$ cat config.mk
export PLATFORM = ihp-sg13g2
export DESIGN_NAME = fmul_e4f4_unit
export DESIGN_NICKNAME = d
export VERILOG_FILES = /design/src/rtl/fmul_e4f4_unit.sv
export SDC_FILE = /design/constraint.sdc
export NUM_CORES = 1
export LEC_CHECK = 0
export ABC_AREA = 1
export BUFFER_PORTS_ARGS = -buffer_cell sg13g2_buf_2
export CORE_MARGIN = 20
export CORE_UTILIZATION = 40
export CTS_CLUSTER_SIZE = 8
export DETAILED_ROUTE_END_ITERATION = 8
export GPL_ROUTABILITY_DRIVEN = 0
export SLEW_MARGIN = 30
export SYNTH_ARGS = -nofsm -noshare
export SYNTH_HDL_FRONTEND = slang
export SYNTH_SLANG_ARGS = --single-unit
$ cat constraint.sdc
create_clock -name clk -period 4.1 [get_ports clk]
set_input_delay 0.41 -clock clk [delete_from_list [all_inputs] [get_ports clk]]
set_output_delay 0.41 -clock clk [all_outputs]
set_load 0.05 [all_outputs]
$ cat src/rtl/fmul_e4f4_unit.sv
// Two-stage FloPoCo-format multiplier (wE=4, wF=4).
// Stage 1 multiplies and classifies; stage 2 normalizes, rounds and packs.
module fmul_e4f4_unit (
    input  logic        clk,
    input  logic        rst_n,
    input  logic [10:0] x,
    input  logic [10:0] y,
    input  logic        ce,
    output logic [10:0] r,
    output logic        r_valid,
    output logic        busy
);

    localparam logic [1:0] EXC_ZERO = 2'b00;
    localparam logic [1:0] EXC_NORM = 2'b01;
    localparam logic [1:0] EXC_INF  = 2'b10;
    localparam logic [1:0] EXC_NAN  = 2'b11;

    logic        v1_q;
    logic        s1_sign_q, s1_sign_d;
    logic [5:0]  s1_exp_q, s1_exp_d;
    logic [9:0]  s1_prod_q, s1_prod_d;
    logic [1:0]  s1_exc_q, s1_exc_d;

    logic        v2_q;
    logic [10:0] s2_res_q, s2_res_d;

    logic        r_valid_q;
    logic [10:0] r_q;

    logic [1:0]  xc, yc;
    logic        any_nan, any_inf, any_zero;

    always_comb begin
        xc        = x[10:9];
        yc        = y[10:9];
        any_zero  = (xc == EXC_ZERO) || (yc == EXC_ZERO);
        any_inf   = (xc == EXC_INF) || (yc == EXC_INF);
        any_nan   = (xc == EXC_NAN) || (yc == EXC_NAN) || (any_zero && any_inf);
        s1_sign_d = x[8] ^ y[8];
        s1_exp_d  = {2'b00, x[7:4]} + {2'b00, y[7:4]} - 6'd7;
        s1_prod_d = {5'b0, 1'b1, x[3:0]} * {5'b0, 1'b1, y[3:0]};
        if (any_nan) begin
            s1_exc_d = EXC_NAN;
        end else if (any_inf) begin
            s1_exc_d = EXC_INF;
        end else if (any_zero) begin
            s1_exc_d = EXC_ZERO;
        end else begin
            s1_exc_d = EXC_NORM;
        end
    end

    always_ff @(posedge clk or negedge rst_n) begin
        if (!rst_n) begin
            v1_q      <= 1'b0;
            s1_sign_q <= 1'b0;
            s1_exp_q  <= '0;
            s1_prod_q <= '0;
            s1_exc_q  <= '0;
        end else begin
            v1_q <= ce;
            if (ce) begin
                s1_sign_q <= s1_sign_d;
                s1_exp_q  <= s1_exp_d;
                s1_prod_q <= s1_prod_d;
                s1_exc_q  <= s1_exc_d;
            end
        end
    end

    logic       hi, guard, sticky, rnd_up;
    logic [3:0] frac_n;
    logic [4:0] frac_sum;
    logic [5:0] exp_n, exp_r;
    logic       ovf, unf;

    // Product in [1,4): bit 9 set means the value reached 2.0
    always_comb begin
        hi       = s1_prod_q[9];
        exp_n    = s1_exp_q + {5'b0, hi};
        frac_n   = hi ? s1_prod_q[8:5] : s1_prod_q[7:4];
        guard    = hi ? s1_prod_q[4] : s1_prod_q[3];
        sticky   = hi ? (|s1_prod_q[3:0]) : (|s1_prod_q[2:0]);
        rnd_up   = guard & (sticky | frac_n[0]);
        frac_sum = {1'b0, frac_n} + {4'b0, rnd_up};
        exp_r    = exp_n + {5'b0, frac_sum[4]};
        unf      = exp_r[5];
        ovf      = !exp_r[5] && exp_r[4];
        if (s1_exc_q == EXC_NAN) begin
            s2_res_d = {EXC_NAN, 1'b0, 8'h00};
        end else if (s1_exc_q == EXC_INF) begin
            s2_res_d = {EXC_INF, s1_sign_q, 8'h00};
        end else if (s1_exc_q == EXC_ZERO) begin
            s2_res_d = {EXC_ZERO, s1_sign_q, 8'h00};
        end else if (ovf) begin
            s2_res_d = {EXC_INF, s1_sign_q, 8'h00};
        end else if (unf) begin
            s2_res_d = {EXC_ZERO, s1_sign_q, 8'h00};
        end else begin
            s2_res_d = {EXC_NORM, s1_sign_q, exp_r[3:0], frac_sum[3:0]};
        end
    end

    always_ff @(posedge clk or negedge rst_n) begin
        if (!rst_n) begin
            v2_q     <= 1'b0;
            s2_res_q <= '0;
        end else begin
            v2_q <= v1_q;
            if (v1_q) begin
                s2_res_q <= s2_res_d;
            end
        end
    end

    always_ff @(posedge clk or negedge rst_n) begin
        if (!rst_n) begin
            r_valid_q <= 1'b0;
            r_q       <= '0;
        end else begin
            r_valid_q <= v2_q;
            if (v2_q) begin
                r_q <= s2_res_q;
            end
        end
    end

    assign r       = r_q;
    assign r_valid = r_valid_q;
    assign busy    = v1_q | v2_q;

endmodule

$ cat ihp-sg13g2_excerpts/config.mk
# From ihp-sg13g2/config.mk (excerpt)
# The design's config.mk overrides what is set with ?=.
export DONT_USE_CELLS += \
sg13g2_lgcp_1 \
sg13g2_sighold \
sg13g2_slgcp_1 \
sg13g2_dfrbp_2
export IO_PLACER_V ?= Metal2
export IO_PLACER_H ?= Metal3
export MIN_ROUTING_LAYER    ?= Metal2
export MAX_ROUTING_LAYER    ?= Metal5
$ cat ihp-sg13g2_excerpts/tech.lef
# From ihp-sg13g2/lef/sg13g2_tech.lef (excerpt)
LAYER Metal1
  TYPE ROUTING ;
  DIRECTION HORIZONTAL ;
  PITCH 0.42 ;
  WIDTH 0.16 ;
END Metal1
LAYER Metal2
  TYPE ROUTING ;
  DIRECTION VERTICAL ;
  PITCH 0.48 ;
  WIDTH 0.20 ;
END Metal2
LAYER Metal3
  TYPE ROUTING ;
  DIRECTION HORIZONTAL ;
  PITCH 0.42 ;
  WIDTH 0.20 ;
END Metal3
LAYER Metal4
  TYPE ROUTING ;
  DIRECTION VERTICAL ;
  PITCH 0.48 ;
  WIDTH 0.20 ;
END Metal4
LAYER Metal5
  TYPE ROUTING ;
  DIRECTION HORIZONTAL ;
  PITCH 0.42 ;
  WIDTH 0.20 ;
END Metal5
# From ihp-sg13g2/lef/sg13g2_stdcell.lef (excerpt)
SITE CoreSite
  CLASS CORE ;
  SIZE 0.48 BY 3.78 ;
END CoreSite
$ cat ihp-sg13g2_excerpts/setRC.tcl
# From ihp-sg13g2/setRC.tcl (excerpt)
# Resistance in kohm and capacitance in pF, per um of wire. Final timing uses extracted values instead.
set_layer_rc -layer Metal2 -resistance 2.53519E-03 -capacitance 1.69121E-04
set_layer_rc -layer Metal3 -resistance 1.54329E-03 -capacitance 1.82832E-04
set_layer_rc -layer Metal4 -resistance 6.31424E-04 -capacitance 1.66454E-04
set_layer_rc -layer Metal5 -resistance 6.84051E-04 -capacitance 8.57431E-05
set_wire_rc -signal -resistance 2.07259E-03 -capacitance 1.73072E-04
set_wire_rc -clock -resistance 2.48603E-03 -capacitance 1.44812E-04
$ cat ihp-sg13g2_excerpts/cells.lib
/* Parts of the Liberty data used for synthesis and timing (excerpt, values as in the source). It
   holds, for a selection of cell families, the type with the most instances after synthesis (run
   1). It also covers part of the worst setup path after layout (run 1). Delay tables are given for
   some arcs of that path. Of an arc's conditions, only those that set its delay on the path are
   kept. Other cells, attributes and tables are omitted. */
/* ihp-sg13g2/lib/sg13g2_stdcell_typ_1p20V_25C.lib */
library (sg13g2_stdcell_typ_1p20V_25C) {
  delay_model : table_lookup;
  capacitive_load_unit (1,pf);
  leakage_power_unit : "1pW";
  time_unit : "1ns";
  voltage_unit : "1V";
  nom_temperature : 25;
  nom_voltage : 1.2;
  operating_conditions (sg13g2_stdcell_typ_1p20V_25C) {
    process : 1;
    temperature : 25;
    voltage : 1.2;
  }
  lu_table_template (TIMING_DELAY_7x7ds1) {
    variable_1 : input_net_transition;
    variable_2 : total_output_net_capacitance;
  }
  cell (sg13g2_a21oi_1) {
    area : 9.072;
    cell_leakage_power : 114.477;
    pin (Y) {
      direction : "output";
      function : "!((A1*A2)+B1)";
    }
    pin (A1) {
      direction : "input";
      capacitance : 0.00301392;
      rise_capacitance : 0.00298592;
      fall_capacitance : 0.00304192;
    }
    pin (A2) {
      direction : "input";
      capacitance : 0.00304949;
      rise_capacitance : 0.00309582;
      fall_capacitance : 0.00300316;
    }
    pin (B1) {
      direction : "input";
      capacitance : 0.00287829;
      rise_capacitance : 0.0029488;
      fall_capacitance : 0.00280779;
    }
  }
  cell (sg13g2_dfrbpq_1) {
    area : 48.9888;
    cell_leakage_power : 510.516;
    pin (Q) {
      direction : "output";
      function : "IQ";
    }
    pin (CLK) {
      direction : "input";
      capacitance : 0.00276968;
      rise_capacitance : 0.00296935;
      fall_capacitance : 0.00253673;
    }
    pin (D) {
      direction : "input";
      capacitance : 0.00141962;
      rise_capacitance : 0.00140953;
      fall_capacitance : 0.00142972;
    }
    pin (RESET_B) {
      direction : "input";
      capacitance : 0.00508666;
      rise_capacitance : 0.00509659;
      fall_capacitance : 0.00507838;
    }
    ff (IQ,IQN) {
      clear : "RESET_B'";
      clocked_on : "CLK";
      next_state : "D";
    }
  }
  cell (sg13g2_inv_1) {
    area : 5.4432;
    cell_leakage_power : 63.0032;
    pin (Y) {
      direction : "output";
      function : "!(A)";
    }
    pin (A) {
      direction : "input";
      capacitance : 0.00286745;
      rise_capacitance : 0.0029192;
      fall_capacitance : 0.00281571;
    }
  }
  cell (sg13g2_inv_8) {
    area : 18.144;
    pin (Y) {
      direction : "output";
      function : "!(A)";
      timing () {
        related_pin : "A";
        timing_sense : negative_unate;
        timing_type : combinational;
        cell_fall (TIMING_DELAY_7x7ds1) {
          index_1 ("0.0186, 0.0966, 0.174, 0.3294, 0.6408, 1.263, 2.5074");
          index_2 ("0.001, 0.1872, 0.312, 0.5184, 0.864, 1.44, 2.4");
          values ( \
            "0.0159371, 0.0723144, 0.107146, 0.164706, 0.26106, 0.421597, 0.689141", \
            "0.0310848, 0.117886, 0.155919, 0.214725, 0.311194, 0.471667, 0.73927", \
            "0.0387197, 0.151832, 0.196554, 0.260868, 0.359994, 0.520693, 0.788143", \
            "0.0482215, 0.202612, 0.260273, 0.338249, 0.449549, 0.617043, 0.885419", \
            "0.0610033, 0.277622, 0.355669, 0.458757, 0.597622, 0.791836, 1.07819", \
            "0.0778976, 0.381385, 0.493128, 0.634615, 0.822966, 1.07065, 1.41234", \
            "0.0993741, 0.516814, 0.678424, 0.88408, 1.14375, 1.48657, 1.93235" \
          );
        }
      }
    }
    pin (A) {
      direction : "input";
      capacitance : 0.0224507;
      rise_capacitance : 0.0228521;
      fall_capacitance : 0.0220493;
    }
  }
  cell (sg13g2_nand2_1) {
    area : 7.2576;
    cell_leakage_power : 81.2456;
    pin (Y) {
      direction : "output";
      function : "!(A*B)";
    }
    pin (A) {
      direction : "input";
      capacitance : 0.00288593;
      rise_capacitance : 0.00292764;
      fall_capacitance : 0.00284422;
    }
    pin (B) {
      direction : "input";
      capacitance : 0.00297812;
      rise_capacitance : 0.00309603;
      fall_capacitance : 0.0028602;
    }
  }
  cell (sg13g2_nor2b_2) {
    area : 12.7008;
    pin (Y) {
      direction : "output";
      function : "!(A+!B_N)";
      timing () {
        related_pin : "A";
        timing_sense : negative_unate;
        timing_type : combinational;
        cell_rise (TIMING_DELAY_7x7ds1) {
          index_1 ("0.0186, 0.0966, 0.174, 0.3294, 0.6408, 1.263, 2.5074");
          index_2 ("0.001, 0.0468, 0.078, 0.1296, 0.216, 0.36, 0.6");
          values ( \
            "0.0307219, 0.166918, 0.257092, 0.405377, 0.653767, 1.06762, 1.75655", \
            "0.0513053, 0.202243, 0.292557, 0.441398, 0.690123, 1.10406, 1.79484", \
            "0.0617032, 0.235822, 0.327424, 0.476224, 0.724669, 1.13937, 1.82792", \
            "0.0761514, 0.293664, 0.394833, 0.548381, 0.797729, 1.21153, 1.90119", \
            "0.0947806, 0.380969, 0.505954, 0.681406, 0.944173, 1.36145, 2.05083", \
            "0.118572, 0.500238, 0.662401, 0.883606, 1.19224, 1.64553, 2.34493", \
            "0.148311, 0.654464, 0.874507, 1.16672, 1.56439, 2.11179, 2.89584" \
          );
        }
      }
    }
    pin (A) {
      direction : "input";
      capacitance : 0.00567165;
      rise_capacitance : 0.00582798;
      fall_capacitance : 0.00551533;
    }
    pin (B_N) {
      direction : "input";
      capacitance : 0.00268047;
      rise_capacitance : 0.00272502;
      fall_capacitance : 0.00263592;
    }
  }
  cell (sg13g2_o21ai_1) {
    area : 9.072;
    pin (Y) {
      direction : "output";
      function : "!((A1+A2)*B1)";
      timing () {
        related_pin : "B1";
        timing_sense : negative_unate;
        timing_type : combinational;
        when : "(!A1 * A2)";
        cell_fall (TIMING_DELAY_7x7ds1) {
          index_1 ("0.0186, 0.0966, 0.174, 0.3294, 0.6408, 1.263, 2.5074");
          index_2 ("0.001, 0.0234, 0.039, 0.0648, 0.108, 0.18, 0.3");
          values ( \
            "0.0305325, 0.125421, 0.189685, 0.295857, 0.473533, 0.769475, 1.2627", \
            "0.0513187, 0.164905, 0.230136, 0.336448, 0.514298, 0.81075, 1.30396", \
            "0.0623565, 0.198658, 0.268314, 0.376429, 0.554242, 0.850408, 1.34397", \
            "0.0764785, 0.250706, 0.332275, 0.450627, 0.633447, 0.929889, 1.42266", \
            "0.0946925, 0.325776, 0.429484, 0.57201, 0.778373, 1.08925, 1.58432", \
            "0.116567, 0.429012, 0.565673, 0.750947, 1.00547, 1.36629, 1.89842", \
            "0.139551, 0.558188, 0.747135, 0.995308, 1.33004, 1.78661, 2.42144" \
          );
        }
      }
    }
    pin (A1) {
      direction : "input";
      capacitance : 0.00337155;
      rise_capacitance : 0.00346418;
      fall_capacitance : 0.00327892;
    }
    pin (A2) {
      direction : "input";
      capacitance : 0.0033406;
      rise_capacitance : 0.00352754;
      fall_capacitance : 0.00315366;
    }
    pin (B1) {
      direction : "input";
      capacitance : 0.00320963;
      rise_capacitance : 0.00329962;
      fall_capacitance : 0.00311964;
    }
  }
}
* Word level (Yosys, flattened, before mapping)
Cells that the tools add are included.
** Cells by class
- Add/sub/neg operators :: 5
- Equality and inequality tests :: 6
- Order comparisons :: 0
- Shift-type cells :: 0
- Muxes and demuxes :: 11
- Bitwise gates (word level) :: 4
- Multipliers :: 1
- Reductions and logical operators :: 12
- Div/mod/pow operators :: 0
** Operator list (number)
- $mux W11 :: 4
- $add A6 B1 Y6 :: 2
- $eq A2 B2 Y1 const B :: 6
- $mul A5 B5 Y10 :: 1
- $mux W10 :: 1
- $logic_not A2 Y1 :: 3
- $sub A5 B3 Y6 const B :: 1
- $add A4 B1 Y5 :: 1
- $add A4 B4 Y5 :: 1
- $logic_or A1 B1 Y1 :: 4
- $mux W2 :: 2
- $mux W4 :: 1
- $reduce_or A4 Y1 :: 1
- $mux W1 :: 3
- $reduce_or A3 Y1 :: 1
- $logic_and A1 B1 Y1 :: 2
- $or A1 B1 Y1 :: 2
- $and A1 B1 Y1 :: 1
- $logic_not A1 Y1 :: 1
- $xor A1 B1 Y1 :: 1
** Word-level totals
- Memory bits (writable) :: 0
- Logic and storage cells :: 48
- Latch bits :: 0
- Output and inout bits :: 13
- Input bits :: 25
- Memory bits (read-only) :: 0
- Bits in registers :: 44
- Memories :: 0

* Logic depth before layout (Yosys ltp)
Gate-level depths: netlist (run 1).
- Depth in word-level cells :: 12
- Gate-level depth with buffers :: 20
- Gate-level depth less buffers :: 19

* Worst setup path after synthesis (run 1)
Ideal clock, no wire load.
- Path kind :: in2reg
- Start :: in x[2]
- End :: reg s1_prod_q[7]
- Stages :: 16
- Path buffers :: 1
- Arrival time :: 1.527 ns
- Path slack :: 2.453 ns
- Library setup time :: 0.120 ns
- Cells stage by stage :: buf_8 -> nand2_1 -> inv_1 -> o21ai_1 -> nand3_1 -> nand2_1 -> nand2_1 -> nand2_1 -> nand2_1 -> nand2_1 -> xnor2_1 -> nand3_1 -> nand2_1 -> nand2_1 -> nand3_1 -> nand2_1
** On the way
- Cells in the longest elaborated chain, start to end :: 1
** Ends and longest elaborated chain
- start, declared :: RTL line 6 : input logic [10:0] x,
- $mul A5 B5 Y10 :: RTL line 42 : s1_prod_d = {5'b0, 1'b1, x[3:0]} * {5'b0, 1'b1, y[3:0]};
- end signal, assigned :: RTL line 66 : s1_prod_q <= s1_prod_d;
- end, declared :: RTL line 22 : logic [9:0] s1_prod_q, s1_prod_d;
Every way passes these cells.
A chain may end at the register's enable or synchronous reset.

* Worst setup path in the final report (run 1)
- Start :: reg s1_prod_q[9]
- End :: reg s2_res_q[1]
** On the way
- Cells in the longest elaborated chain, start to end :: 11
- Elaborated cells between the ends (all ways) :: 15
** Ends and longest elaborated chain
- $mux W1 or $mux W4 (tied branches) :: RTL line 84, 82
- $or A1 B1 Y1 :: RTL line 85 : rnd_up = guard & (sticky | frac_n[0]);
- $and A1 B1 Y1 :: RTL line 85
- $add A4 B1 Y5 :: RTL line 86 : frac_sum = {1'b0, frac_n} + {4'b0, rnd_up};
- $add A6 B1 Y6 :: RTL line 87 : exp_r = exp_n + {5'b0, frac_sum[4]};
- $logic_not A1 Y1 :: RTL line 89 : ovf = !exp_r[5] && exp_r[4];
- $logic_and A1 B1 Y1 :: RTL line 89
- $mux W11 (*) :: RTL line 96 : end else if (ovf) begin
- $mux W11 (*) :: RTL line 94 : end else if (s1_exc_q == EXC_ZERO) begin
- $mux W11 (*) :: RTL line 92 : end else if (s1_exc_q == EXC_INF) begin
- $mux W11 (*) :: RTL line 90 : if (s1_exc_q == EXC_NAN) begin
- end signal, assigned :: RTL line 112 : s2_res_q <= s2_res_d;
- end, declared :: RTL line 26 : logic [10:0] s2_res_q, s2_res_d;
Every way passes the cells marked *; elsewhere a longest branch is shown, timed or not.

* The excerpt's cells in the synthesized netlist (run 1)
** Instances and area
- nand2_1 :: number 77, area of all instances 558.8 sq um
- inv_1 :: number 51, area of all instances 277.6 sq um
- dfrbpq_1 :: number 44, area of all instances 2155.5 sq um
- a21oi_1 :: number 32, area of all instances 290.3 sq um
- o21ai_1 :: number 17, area of all instances 154.2 sq um
- inv_8 :: number 1, area of all instances 18.1 sq um
- nor2b_2 :: number 1, area of all instances 12.7 sq um
- other types (19) :: number 160, area of all instances 1658.1 sq um
- total :: number 383, area of all instances 5125.5 sq um

* Slew, load and delay along the final worst setup path (run 1)
Extracted parasitics: loads include the wires, and delays are computed at the effective capacitance, not at the whole load.
** Launch
- Path kind :: reg2reg
- Launch clock arrival :: 0.2246 ns
** Arc by arc
- dfrbpq_1 :: arc CLK -> Q, edges rise -> rise, wire delay to the input 0.0000 ns, input transition 0.0439 ns, load 0.0515 pF, arc delay 0.3114 ns, output arrival 0.5360 ns
- inv_8 :: arc A -> Y, edges rise -> fall, wire delay to the input 0.0009 ns, input transition 0.2130 ns, load 0.0393 pF, arc delay 0.0662 ns, output arrival 0.6032 ns
- nand2_2 :: arc B -> Y, edges fall -> rise, wire delay to the input 0.0003 ns, input transition 0.0483 ns, load 0.0040 pF, arc delay 0.0385 ns, output arrival 0.6420 ns
- o21ai_1 :: arc B1 -> Y, edges rise -> fall, wire delay to the input 0.0000 ns, input transition 0.0271 ns, load 0.0100 pF, arc delay 0.0716 ns, output arrival 0.7137 ns
- nor2_2 :: arc B -> Y, edges fall -> rise, wire delay to the input 0.0001 ns, input transition 0.0777 ns, load 0.0150 pF, arc delay 0.0955 ns, output arrival 0.8093 ns
- nand2_2 :: arc A -> Y, edges rise -> fall, wire delay to the input 0.0001 ns, input transition 0.0846 ns, load 0.0093 pF, arc delay 0.0668 ns, output arrival 0.8762 ns
- nor2_2 :: arc B -> Y, edges fall -> rise, wire delay to the input 0.0000 ns, input transition 0.0494 ns, load 0.0140 pF, arc delay 0.0819 ns, output arrival 0.9581 ns
- nand2_2 :: arc A -> Y, edges rise -> fall, wire delay to the input 0.0001 ns, input transition 0.0770 ns, load 0.0158 pF, arc delay 0.0808 ns, output arrival 1.0390 ns
- nor2_2 :: arc B -> Y, edges fall -> rise, wire delay to the input 0.0001 ns, input transition 0.0654 ns, load 0.0096 pF, arc delay 0.0727 ns, output arrival 1.1118 ns
- a21oi_2 :: arc B1 -> Y, edges rise -> fall, wire delay to the input 0.0000 ns, input transition 0.0625 ns, load 0.0132 pF, arc delay 0.0492 ns, output arrival 1.1611 ns
- nor2b_2 :: arc A -> Y, edges fall -> rise, wire delay to the input 0.0002 ns, input transition 0.0765 ns, load 0.0131 pF, arc delay 0.0849 ns, output arrival 1.2461 ns
- nand2_2 :: arc A -> Y, edges rise -> fall, wire delay to the input 0.0001 ns, input transition 0.0776 ns, load 0.0094 pF, arc delay 0.0648 ns, output arrival 1.3111 ns
- nor2_2 :: arc B -> Y, edges fall -> rise, wire delay to the input 0.0001 ns, input transition 0.0484 ns, load 0.0138 pF, arc delay 0.0807 ns, output arrival 1.3919 ns
- nand2_2 :: arc A -> Y, edges rise -> fall, wire delay to the input 0.0001 ns, input transition 0.0758 ns, load 0.0128 pF, arc delay 0.0729 ns, output arrival 1.4648 ns
- a21oi_2 :: arc A1 -> Y, edges fall -> rise, wire delay to the input 0.0001 ns, input transition 0.0571 ns, load 0.0063 pF, arc delay 0.0708 ns, output arrival 1.5358 ns
- nand2_2 :: arc A -> Y, edges rise -> fall, wire delay to the input 0.0000 ns, input transition 0.0576 ns, load 0.0115 pF, arc delay 0.0636 ns, output arrival 1.5994 ns
- nor2_2 :: arc B -> Y, edges fall -> rise, wire delay to the input 0.0001 ns, input transition 0.0600 ns, load 0.0296 pF, arc delay 0.1355 ns, output arrival 1.7350 ns
- nand3_1 :: arc A -> Y, edges rise -> fall, wire delay to the input 0.0006 ns, input transition 0.1380 ns, load 0.0035 pF, arc delay 0.0959 ns, output arrival 1.8316 ns
- nand2_1 :: arc A -> Y, edges fall -> rise, wire delay to the input 0.0000 ns, input transition 0.0726 ns, load 0.0031 pF, arc delay 0.0446 ns, output arrival 1.8762 ns
** End of the path
- Arrival time :: 1.8762 ns
- Data required time :: 4.2085 ns
- Path slack :: 2.3323 ns

==> results.yml, run 1 <==
outcome:
  status: "finished, final reports clean"
layout:
  layout.nets: 462
  final_common_cell: "nand2_1"
  antenna_cells: 0
  final_cell_mix: "nand2_1 (77), inv_1 (55), dfrbpq_1 (44)"
  drive_gt1_share_pct: 14.4
  area_growth_pct: 10.1
global_routing:
  grt_pass1_wl_mm: 13.6
  grt_util_metal2_pct: 12.7
  grt.busiest_layer: "Metal2"
  grt_use_total_pct: 4.92
  antenna_found_initial: 0
  grt_overflow_total: 0
  grt.metal4_usage_pct: 0
  grt_max_degree: 9
  use_metal3_pct: 7.61
  first_global_vias: 2489
synth:
  synth_mux_area_share_pct: 2.12
  synth-xor-area-share_pct: 7.08
  avgSynthCellArea_um2: 13.4
  synth_seq_cells: 44
  netlist_instances: 383
  seq_area_frac_synth_pct: 42.1
  synth_cell_types: 26
  synth_nets: 408
  syn_area_um2: 5130
  ys.flop_type: "dfrbpq_1"
  synth_comb_area_leader: "simple AND/OR/NAND/NOR gates"
  synth-simple-area-share_pct: 29.8
  synth_compound_area_share_pct: 11.5
  yosysWarnings: 1
critical_path:
  slowest_stage: "dfrbpq_1"
  crit_fanout: 8
  path_buf_inv: 1
  start_kind: "flip-flop"
  path_cells: "inv_8 -> nand2_2 -> o21ai_1 -> nor2_2 -> nand2_2 -> nor2_2 -> nand2_2 -> nor2_2 -> a21oi_2 -> nor2b_2 -> nand2_2 -> nor2_2 -> nand2_2 -> a21oi_2 -> nand2_2 -> nor2_2 -> nand3_1 -> nand2_1"
  critical_path_arrival_ps: 1880
  worstSetupEndpointType: "flip-flop"
  crit_type: "flip-flop to flip-flop"
  worstPathRequired_ps: 4210
  cp_common_cell: "nand2_2"
  cp_top_family: "simple AND/OR/NAND/NOR gates"
  slowest_delay_ps: 310
floorplan:
  std_cell_rows: 29
  fp.dieArea_um2: 23500
  nWellTaps: 0
  num_io_pins: 38
  chipWidth_um: 153
  core_area_um2: 12400
  initial_core_util_pct: 41.5
  die_height_um: 153
clock_tree:
  cts_tree: "done"
  postCtsHoldBufs: 0
  cts-resized-gates: 0
  cts_buffer_depth: 2
  cts-root-buf: "buf_4"
  clock-sinks: 44
  numCtsBuffers: 9
  ctsHtreeMaxLevel: 3
  worstSkewPairLatency_ps: 230
  clkSlewWorstSetupHoldPaths_ps: 40
  postCtsSetupBuffers: 0
sta:
  max-slew-margin-rel_pct: 91.1
  fmax_mhz: 566
  fin_skew_ps: 5.71
  drv_fanout: 0
  hold_viol_final: 0
  setup_violations: 0
  min_period_ps: 1770
  drv_slew: 0
  min_period_over_period_pct: 43.1
  tns_ps: 0
  tightest_slew_ps: 223
  rsz0062_at_grt: "no"
routing:
  vias_per_cell: 5.59
  drt_wl_total_mm: 8.21
  drc: 0
  drtAntennaViolNets: 0
  drt_first_pass_iters: 4
  drt_iter0_markers: 98
  vias: 2453
  post_drt_wl_per_cell_um: 18.7
worst_hold_path:
  hold_class: "flip-flop to flip-flop"
pwr:
  leakage_nw: 443
  p_per_area_nw_per_um2: 192
  p_total_w: 0.00108
  ir_drop_v: 0.00196
place:
  place.port_buffers: 37
  dpl.hpwl_mm: 6.78
job:
  maxCapViolations: 0
## metal layers
metal   routed length [µm]  up-vias
Metal5                   0        -
Metal3                3540       22
Metal1                   -     1376
Metal4                 118        0
Metal2                4560     1055
## cells by family after synthesis
| kind of cell | after synthesis |
|---|---|
| and+or+nand+nor | 186 |
| AOI/OAI and AO/OA | 61 |
| buffers and inverters | 61 |
| DFF | 44 |
| xor gates and xnor gates | 25 |
| muxes | 6 |
## where the power goes
group	internal, W	switching (W)	total (W)
logic	0.0000984	0.000146	0.000244
clock network	0.0000835	0.0000914	0.000175
registers	0.000642	0.0000227	0.000665
total	0.000824	0.000260	0.00108
## path summary, 6_finish.rpt
path	from	endpoint	slack, ps	cells after the start
max	s1_prod_q[9]$_DFFE_PN0P_	s2_res_q[1]$_DFFE_PN0P_	2330	18
min	s1_sign_q$_DFFE_PN0P_	s2_res_q[8]$_DFFE_PN0P_	290	2
max reg2reg	s1_prod_q[9]$_DFFE_PN0P_	s2_res_q[1]$_DFFE_PN0P_	2330	18
min reg2reg	s1_sign_q$_DFFE_PN0P_	s2_res_q[8]$_DFFE_PN0P_	290	2
max in group asynchronous	rst_n	r[6]$_DFFE_PN0P_	3040	4
min in group asynchronous	rst_n	s1_exp_q[3]$_DFFE_PN0P_	390	1
## final cells by class
type	count	area, µm²
fillers	771	6720
repair buffers	52	445
clock buffers	9	131
clock inverters	4	21.8
flip-flops and latches	44	2160
multi-input cells	278	2590
inverters	52	296
## through the flow
| step | std cells | hold WS [ps] | instance area, µm² | utilization [%] | setup WS, ps |
|---|---|---|---|---|---|
| 3_5_place_dp | 426 | 284 | 5490 | 44.4 | 2140 |
| 3_3_place_gp | 426 | 286 | 5490 | 44.4 | 2190 |
| 2_1_floorplan | 383 | 191 | 5130 | - | 2450 |
| 5_1_grt | 439 | 311 | 5640 | 45.6 | 2120 |
| 6_report | 439 | 293 | 5640 | 45.6 | 2330 |
| 4_1_cts | 439 | 297 | 5640 | 45.6 | 2310 |
## sequential cells by signal (all words and copies together) (netlist names)
signal     flops
s2_res_q      11
s1_sign_q      1
v1_q           1
s1_exp_q       6
v2_q           1
s1_prod_q     10
r             11
s1_exc_q       2
r_valid        1
## worst min-delay path: cells and delay by family, from the launching register on
kind	cells	cell delay (ps)
compound gates	1	40
simple gates	1	40
flops	1	180
## Yosys cell counts (3+ instances only)
cell	instances	share of area (%)
xnor2_1	18	5.1
nand2b_1	10	1.8
nand3_1	31	5.5
a22oi_1	6	1.3
nand4_1	3	0.64
nand2_1	77	11
nand2_2	7	1.5
a21oi_2	3	0.85
a21o_1	3	0.74
nor2_1	32	4.5
o21ai_1	17	3.0
nor3_1	9	1.6
mux2_1	6	2.1
a21oi_1	32	5.7
buf_1	8	1.1
dfrbpq_1	44	42
inv_1	51	5.4
nor2_2	5	1.1
xor2_1	7	2.0
nor2b_1	6	1.1
Note: power is estimated with default switching activity, not from simulation.
==> inputs of run 2 (changes only) <==
Settings changed: ABC_AREA 1 to 0.
Clock period 4.1 ns to 1.7 ns, I/O delays scaled along.
==> run 2 against run 1 <==
  * First-iteration DRC count increased by 60%
  * Sequential power increased by 140%
  * Synthesized area increased by 24%
  * Via count increased by 31%
  * Clock power increased by 140%
  * Clock skew decreased by 1.9 ps
  * Critical path type unchanged
  * Largest cell class unchanged
  * Largest power group unchanged
==> results.yml, run 2 <==
outcome:
  status: "finished, final reports clean"
layout:
  fillers: 949
  final_common_cell: "buf_1"
  design_area_um2: 7040
  utilization_pct: 46.3
  area_growth_pct: 10.9
  final_cell_mix: "buf_1 (56), buf_2 (51), o21ai_1 (49)"
  layout.nets: 561
  antenna_cells: 0
  drive_gt1_share_pct: 13.9
synth:
  netlist.area_leader.share_pct: 34.0
  seq_area_frac_synth_pct: 34.0
  ys.flop_type: "dfrbpq_1"
  synth.most_common_cell: "o21ai_1"
  synth.area.top_cells: "dfrbpq_1 (34%), o21ai_1 (7.0%), mux2_1 (6.6%)"
  syn_area_um2: 6340
  avgSynthCellArea_um2: 14.1
  synth_cell_types: 37
  synth.top_cells.by_count: "o21ai_1 (49), nand2_1 (46), dfrbpq_1 (44), nor2_1 (42), a21oi_1 (31)"
  yosysWarnings: 1
  synth_seq_cells: 44
  netlist_instances: 449
  synth_nets: 474
  yosysTopAreaCell: "dfrbpq_1"
global_routing:
  antenna_found_initial: 0
  grt.busiest_layer: "Metal2"
  grt_pass1_wl_mm: 18.5
  first_global_vias: 3252
  grt_overflow_total: 0
  grt_max_degree: 9
  grt.metal4_usage_pct: 0.0974
  use_metal3_pct: 8.35
  grt_util_metal2_pct: 14.3
  grt_use_total_pct: 5.50
sta:
  hold_viol_final: 0
  rsz0062_at_grt: "no"
  fin_skew_ps: 3.78
  worst_slack_ps: 190
  max-slew-margin-rel_pct: 91.1
  min_period_ps: 1510
  fmax_mhz: 662
  setup_violations: 0
  tightest_slew_ps: 222
  min_period_over_period_pct: 88.8
  drv_slew: 0
  whs_ps: 117
  drv_fanout: 0
critical_path:
  start_kind: "flip-flop"
  critical_path_arrival_ps: 1600
  crit_fanout: 7
  path_buf_inv: 1
  worstPathRequired_ps: 1790
  path_cells: "and4_1 -> o21ai_1 -> o21ai_1 -> nand2_1 -> nor2b_2 -> nand3_1 -> mux2_1 -> nand3_1 -> buf_2 -> o21ai_1"
  slowest_stage: "dfrbpq_1"
  crit_type: "flip-flop to flip-flop"
  cp_top_family: "simple AND/OR/NAND/NOR gates"
  cp_common_cell: "o21ai_1"
  slowest_delay_ps: 220
  worstSetupEndpointType: "flip-flop"
routing:
  drt_first_pass_iters: 4
  post_drt_wl_per_cell_um: 20.9
  drt_wl_total_mm: 11.3
  drtAntennaViolNets: 0
  drt_iter0_markers: 157
  wl_metal4_um: 292
  vias: 3222
  vias_per_cell: 5.99
  metal2Wirelength_mm: 6.36
  dr_wl_metal3_mm: 4.61
  drc: 0
floorplan:
  nWellTaps: 0
  initial_core_util_pct: 41.7
  die_height_um: 166
  num_io_pins: 38
  chipWidth_um: 166
  std_cell_rows: 32
  fp.dieArea_um2: 27500
  core_area_um2: 15200
clock_tree:
  cts_tree: "done"
  clock-sinks: 44
  numCtsBuffers: 9
  cts-root-buf: "buf_4"
  cts_buffer_depth: 2
  worstSkewPairLatency_ps: 220
  ctsHtreeMaxLevel: 3
  postCtsHoldBufs: 0
  clkSlewWorstSetupHoldPaths_ps: 40
place:
  dpl.hpwl_mm: 9.31
  post-place-ws_ps: -33.4
  detailed_place.area_um2: 6870
  place.port_buffers: 37
job:
  maxCapViolations: 0
pwr:
  ir_drop_v: 0.00615
  p_per_area_nw_per_um2: 392
  leakage_nw: 539
worst_hold_path:
  hold_class: "primary input to flip-flop"
run 2: changes by cell type after synthesis, moves of 6 or more:
cell,change
nand2_1,-31
and2_1,+10
buf_2,+14
buf_4,+6
inv_1,-33
nand3_1,-15
a21o_1,+10
nor2_1,+10
a221oi_1,+9
nand4_1,+8
or2_1,+6
mux2_1,+17
o21ai_1,+32
run 2: through the flow:
stage | setup TNS [ps] | power (W) | std cells
finish | 0 | 0.00276 | 538
global placement | 0 | 0.00234 | 524
detailed placement | -35.2 | 0.00235 | 524
CTS | 0 | 0.00277 | 537
global route | 0 | 0.00290 | 538
floorplan | 0 | 0.00218 | 449
run 2: worst paths after layout:
kind / startpoint / to / slack, ps / depth (start not counted)
max: s1_prod_q[7]$_DFFE_PN0P_ / s2_res_q[0]$_DFFE_PN0P_ / 190 / 10
min: ce / s1_sign_q$_DFFE_PN0P_ / 120 / 2
max reg2reg: s1_prod_q[7]$_DFFE_PN0P_ / s2_res_q[0]$_DFFE_PN0P_ / 190 / 10
min reg2reg: s2_res_q[3]$_DFFE_PN0P_ / s2_res_q[3]$_DFFE_PN0P_ / 290 / 2
max in group asynchronous: rst_n / s1_prod_q[8]$_DFFE_PN0P_ / 1030 / 3
min in group asynchronous: rst_n / r[7]$_DFFE_PN0P_ / 180 / 1
run 2: final cells by class:
cell class	instances	area, µm²	share of cell area (%)
sequential	44	2160	30.6
clock inverter	4	21.8	0.309
inverter	19	105	1.50
multi-input combinational	350	3640	51.7
clock buffer	9	131	1.86
timing repair buffer	112	987	14.0
run 2: routing by layer:
metal   part of all wire (%)  vias up
Metal5                     0        -
Metal4                   2.6        0
Metal3                    41       49
Metal2                    56     1401
Metal1                     -     1772
run 2: power by group:
group          internal [W]  total (W)  switching [W]
Combinational      0.000316   0.000718       0.000401
Sequential          0.00156    0.00162      0.0000591
Clock              0.000201   0.000418       0.000217
run 2: timing repair:
item / in CTS / in global routing
setup endpoints to repair: 0 / 7
gates resized for setup: 0 / 2
setup buffers: 0 / 1
endpoints found under the hold margin: 0 / 0
run 2: kinds of logic after synthesis:
kind of cell / after synthesis / share of synthesized area (%)
mux: 23 / 6.58
flops: 44 / 34.0
xor+xnor: 28 / 6.41
compound gates: 114 / 18.2
buf+inv: 55 / 8.75
simple gates: 185 / 26.1
run 2: worst reg2reg max path, delay by kind of cell (launching register included):
| kind | cells | stage delay [ps] |
|---|---|---|
| AOI/OAI and AO/OA | 3 | 280 |
| buffers and inverters | 1 | 120 |
| DFF | 1 | 220 |
| muxes | 1 | 180 |
| and+or+nand+nor | 5 | 600 |
==> inputs of run 3 (changes only) <==
Settings changed: SETUP_SLACK_MARGIN set to 0.4.
==> run 3 against run 2 <==
  * Cell count grew 9.9%
  * Highest routed layer is now Metal5
  * First-iteration DRC count grew 24%
  * Clock power is essentially flat
  * Sequential power barely moved
==> results.yml, run 3 (synthesis gave the netlist of run 2 again) <==
outcome:
  status: "finished, final reports clean"
routing:
  vias: 3651
  drtAntennaViolNets: 0
  drt_first_pass_iters: 4
  drt_iter0_markers: 194
  drt_wl_total_mm: 13.3
  post_drt_wl_per_cell_um: 22.5
  vias_per_cell: 6.18
  drc: 0
floorplan:
  core_area_um2: 15200
  chipWidth_um: 166
  nWellTaps: 0
  num_io_pins: 38
  std_cell_rows: 32
  initial_core_util_pct: 41.7
  die_height_um: 166
  fp.dieArea_um2: 27500
pwr:
  clkPwrFrac_pct: 14.4
  power_frac_comb_pct: 29.3
  p_per_area_nw_per_um2: 366
  leakage_nw: 506
  p_switching_w: 0.000728
  power_switching_share_pct: 25.2
  seqPwrFrac_pct: 56.3
  p_int_w: 0.00216
  ir_drop_v: 0.00589
clock_tree:
  clkSlewWorstSetupHoldPaths_ps: 40
  cts_tree: "done"
  postCtsHoldBufs: 0
  cts-root-buf: "buf_4"
  ctsHtreeMaxLevel: 3
  cts_buffer_depth: 2
  worstSkewPairLatency_ps: 220
  numCtsBuffers: 9
  clock-sinks: 44
sta:
  fin_skew_ps: 4.19
  rsz0062_at_grt: "yes"
  tns_ps: 0
  setup_violations: 0
  whs_ps: 141
  max-slew-margin-rel_pct: 90.4
  min_period_ps: 1550
  fmax_mhz: 645
  drv_fanout: 0
  hold_viol_final: 0
  min_period_over_period_pct: 91.2
  drv_slew: 0
  tightest_slew_ps: 240
global_routing:
  first_global_vias: 3461
  grt_max_degree: 9
  grt_overflow_total: 0
  grt_use_total_pct: 6.26
  grt_pass1_wl_mm: 20.9
  antenna_found_initial: 0
critical_path:
  crit_fanout: 6
  worstSetupEndpointType: "flip-flop"
  worstPathRequired_ps: 1800
  crit_type: "primary input to flip-flop"
  start_kind: "primary input"
  critical_path_arrival_ps: 1650
layout:
  final_common_cell: "buf_1"
  area_growth_pct: 24.4
  final_cell_mix: "buf_1 (98), o21ai_1 (49), buf_2 (45)"
  antenna_cells: 0
  layout.nets: 614
  drive_gt1_share_pct: 19.6
place:
  place.port_buffers: 37
  dpl.hpwl_mm: 9.86
worst_hold_path:
  hold_class: "primary input to flip-flop"
job:
  maxCapViolations: 0
## run 3: changes by cell type in the layout (fill, tap and decap cells not counted), sizes merged
cell,change
buf,+53
## run 3: routing by layer
layer   part of all wire [%]  vias to the layer above  wire (µm)  track usage, %
Metal3                    38                      145       5080            8.84
Metal2                    57                     1633       7520            17.1
Metal1                     -                     1871          -               -
Metal5                 0.060                        -          8               0
Metal4                   5.2                        2        689           0.114
## run 3: timing repair
action,4_1_cts,5_1_grt
cloned,0,0
setup buffers,31,15
endpoints found under the setup margin,16,16
pin swaps,23,23
resized for setup,33,33
## run 3: per-stage QoR
| stage | worst slack [ps] | total power, W | cells | instance area [µm²] | util, % |
|---|---|---|---|---|---|
| after floorplan | 177 | 0.00221 | 449 | 6400 | - |
| after global placement | 5.13 | 0.00234 | 532 | 6970 | 45.8 |
| after detailed placement | -25.3 | 0.00237 | 532 | 6970 | 45.8 |
| after CTS | 304 | 0.00285 | 576 | 7560 | 49.7 |
| after global routing | 101 | 0.00303 | 591 | 7890 | 51.9 |
| final | 149 | 0.00289 | 591 | 7890 | 51.9 |
## run 3: layout make-up
class,count,area (µm²)
Fill cell,878,7320
Clock inverter,4,21.8
Multi-Input combinational cell,350,3750
Sequential cell,44,2160
Timing Repair Buffer,165,1710
Inverter,19,107
Clock buffer,9,131
## run 3: final timing paths
path / from / end / slack [ps] / depth (start not counted)
min in group asynchronous: rst_n / s2_res_q[6]$_DFFE_PN0P_ / 180 / 1
worst min register to register: s1_prod_q[0]$_DFFE_PN0P_ / s1_prod_q[0]$_DFFE_PN0P_ / 290 / 2
worst max register to register: s1_prod_q[4]$_DFFE_PN0P_ / s2_res_q[7]$_DFFE_PN0P_ / 300 / 11
worst max-delay path: x[1] / s1_prod_q[8]$_DFFE_PN0P_ / 150 / 16
worst min-delay path: ce / s1_prod_q[2]$_DFFE_PN0P_ / 140 / 2
max in group asynchronous: rst_n / s1_prod_q[5]$_DFFE_PN0P_ / 1000 / 3
## run 3: power groups by stage
stage	clock network (W)	registers [W]	logic, W
after floorplan	0	0.00167	0.000534
after global placement	0	0.00165	0.000699
after detailed placement	0	0.00165	0.000719
after CTS	0.000429	0.00163	0.000789
after global routing	0.000468	0.00164	0.000918
final	0.000417	0.00163	0.000845
## run 3: critical path, cell delays in order
cell,delay [ps]
buf_16,60
buf_16,60
nand2_2,40
mux2_1,170
buf_1,80
buf_1,60
buf_1,70
buf_1,70
buf_1,70
buf_2,80
nand2_2,50
a22oi_1,170
nor2_2,80
a221oi_1,210
or4_1,150
nand3_1,60
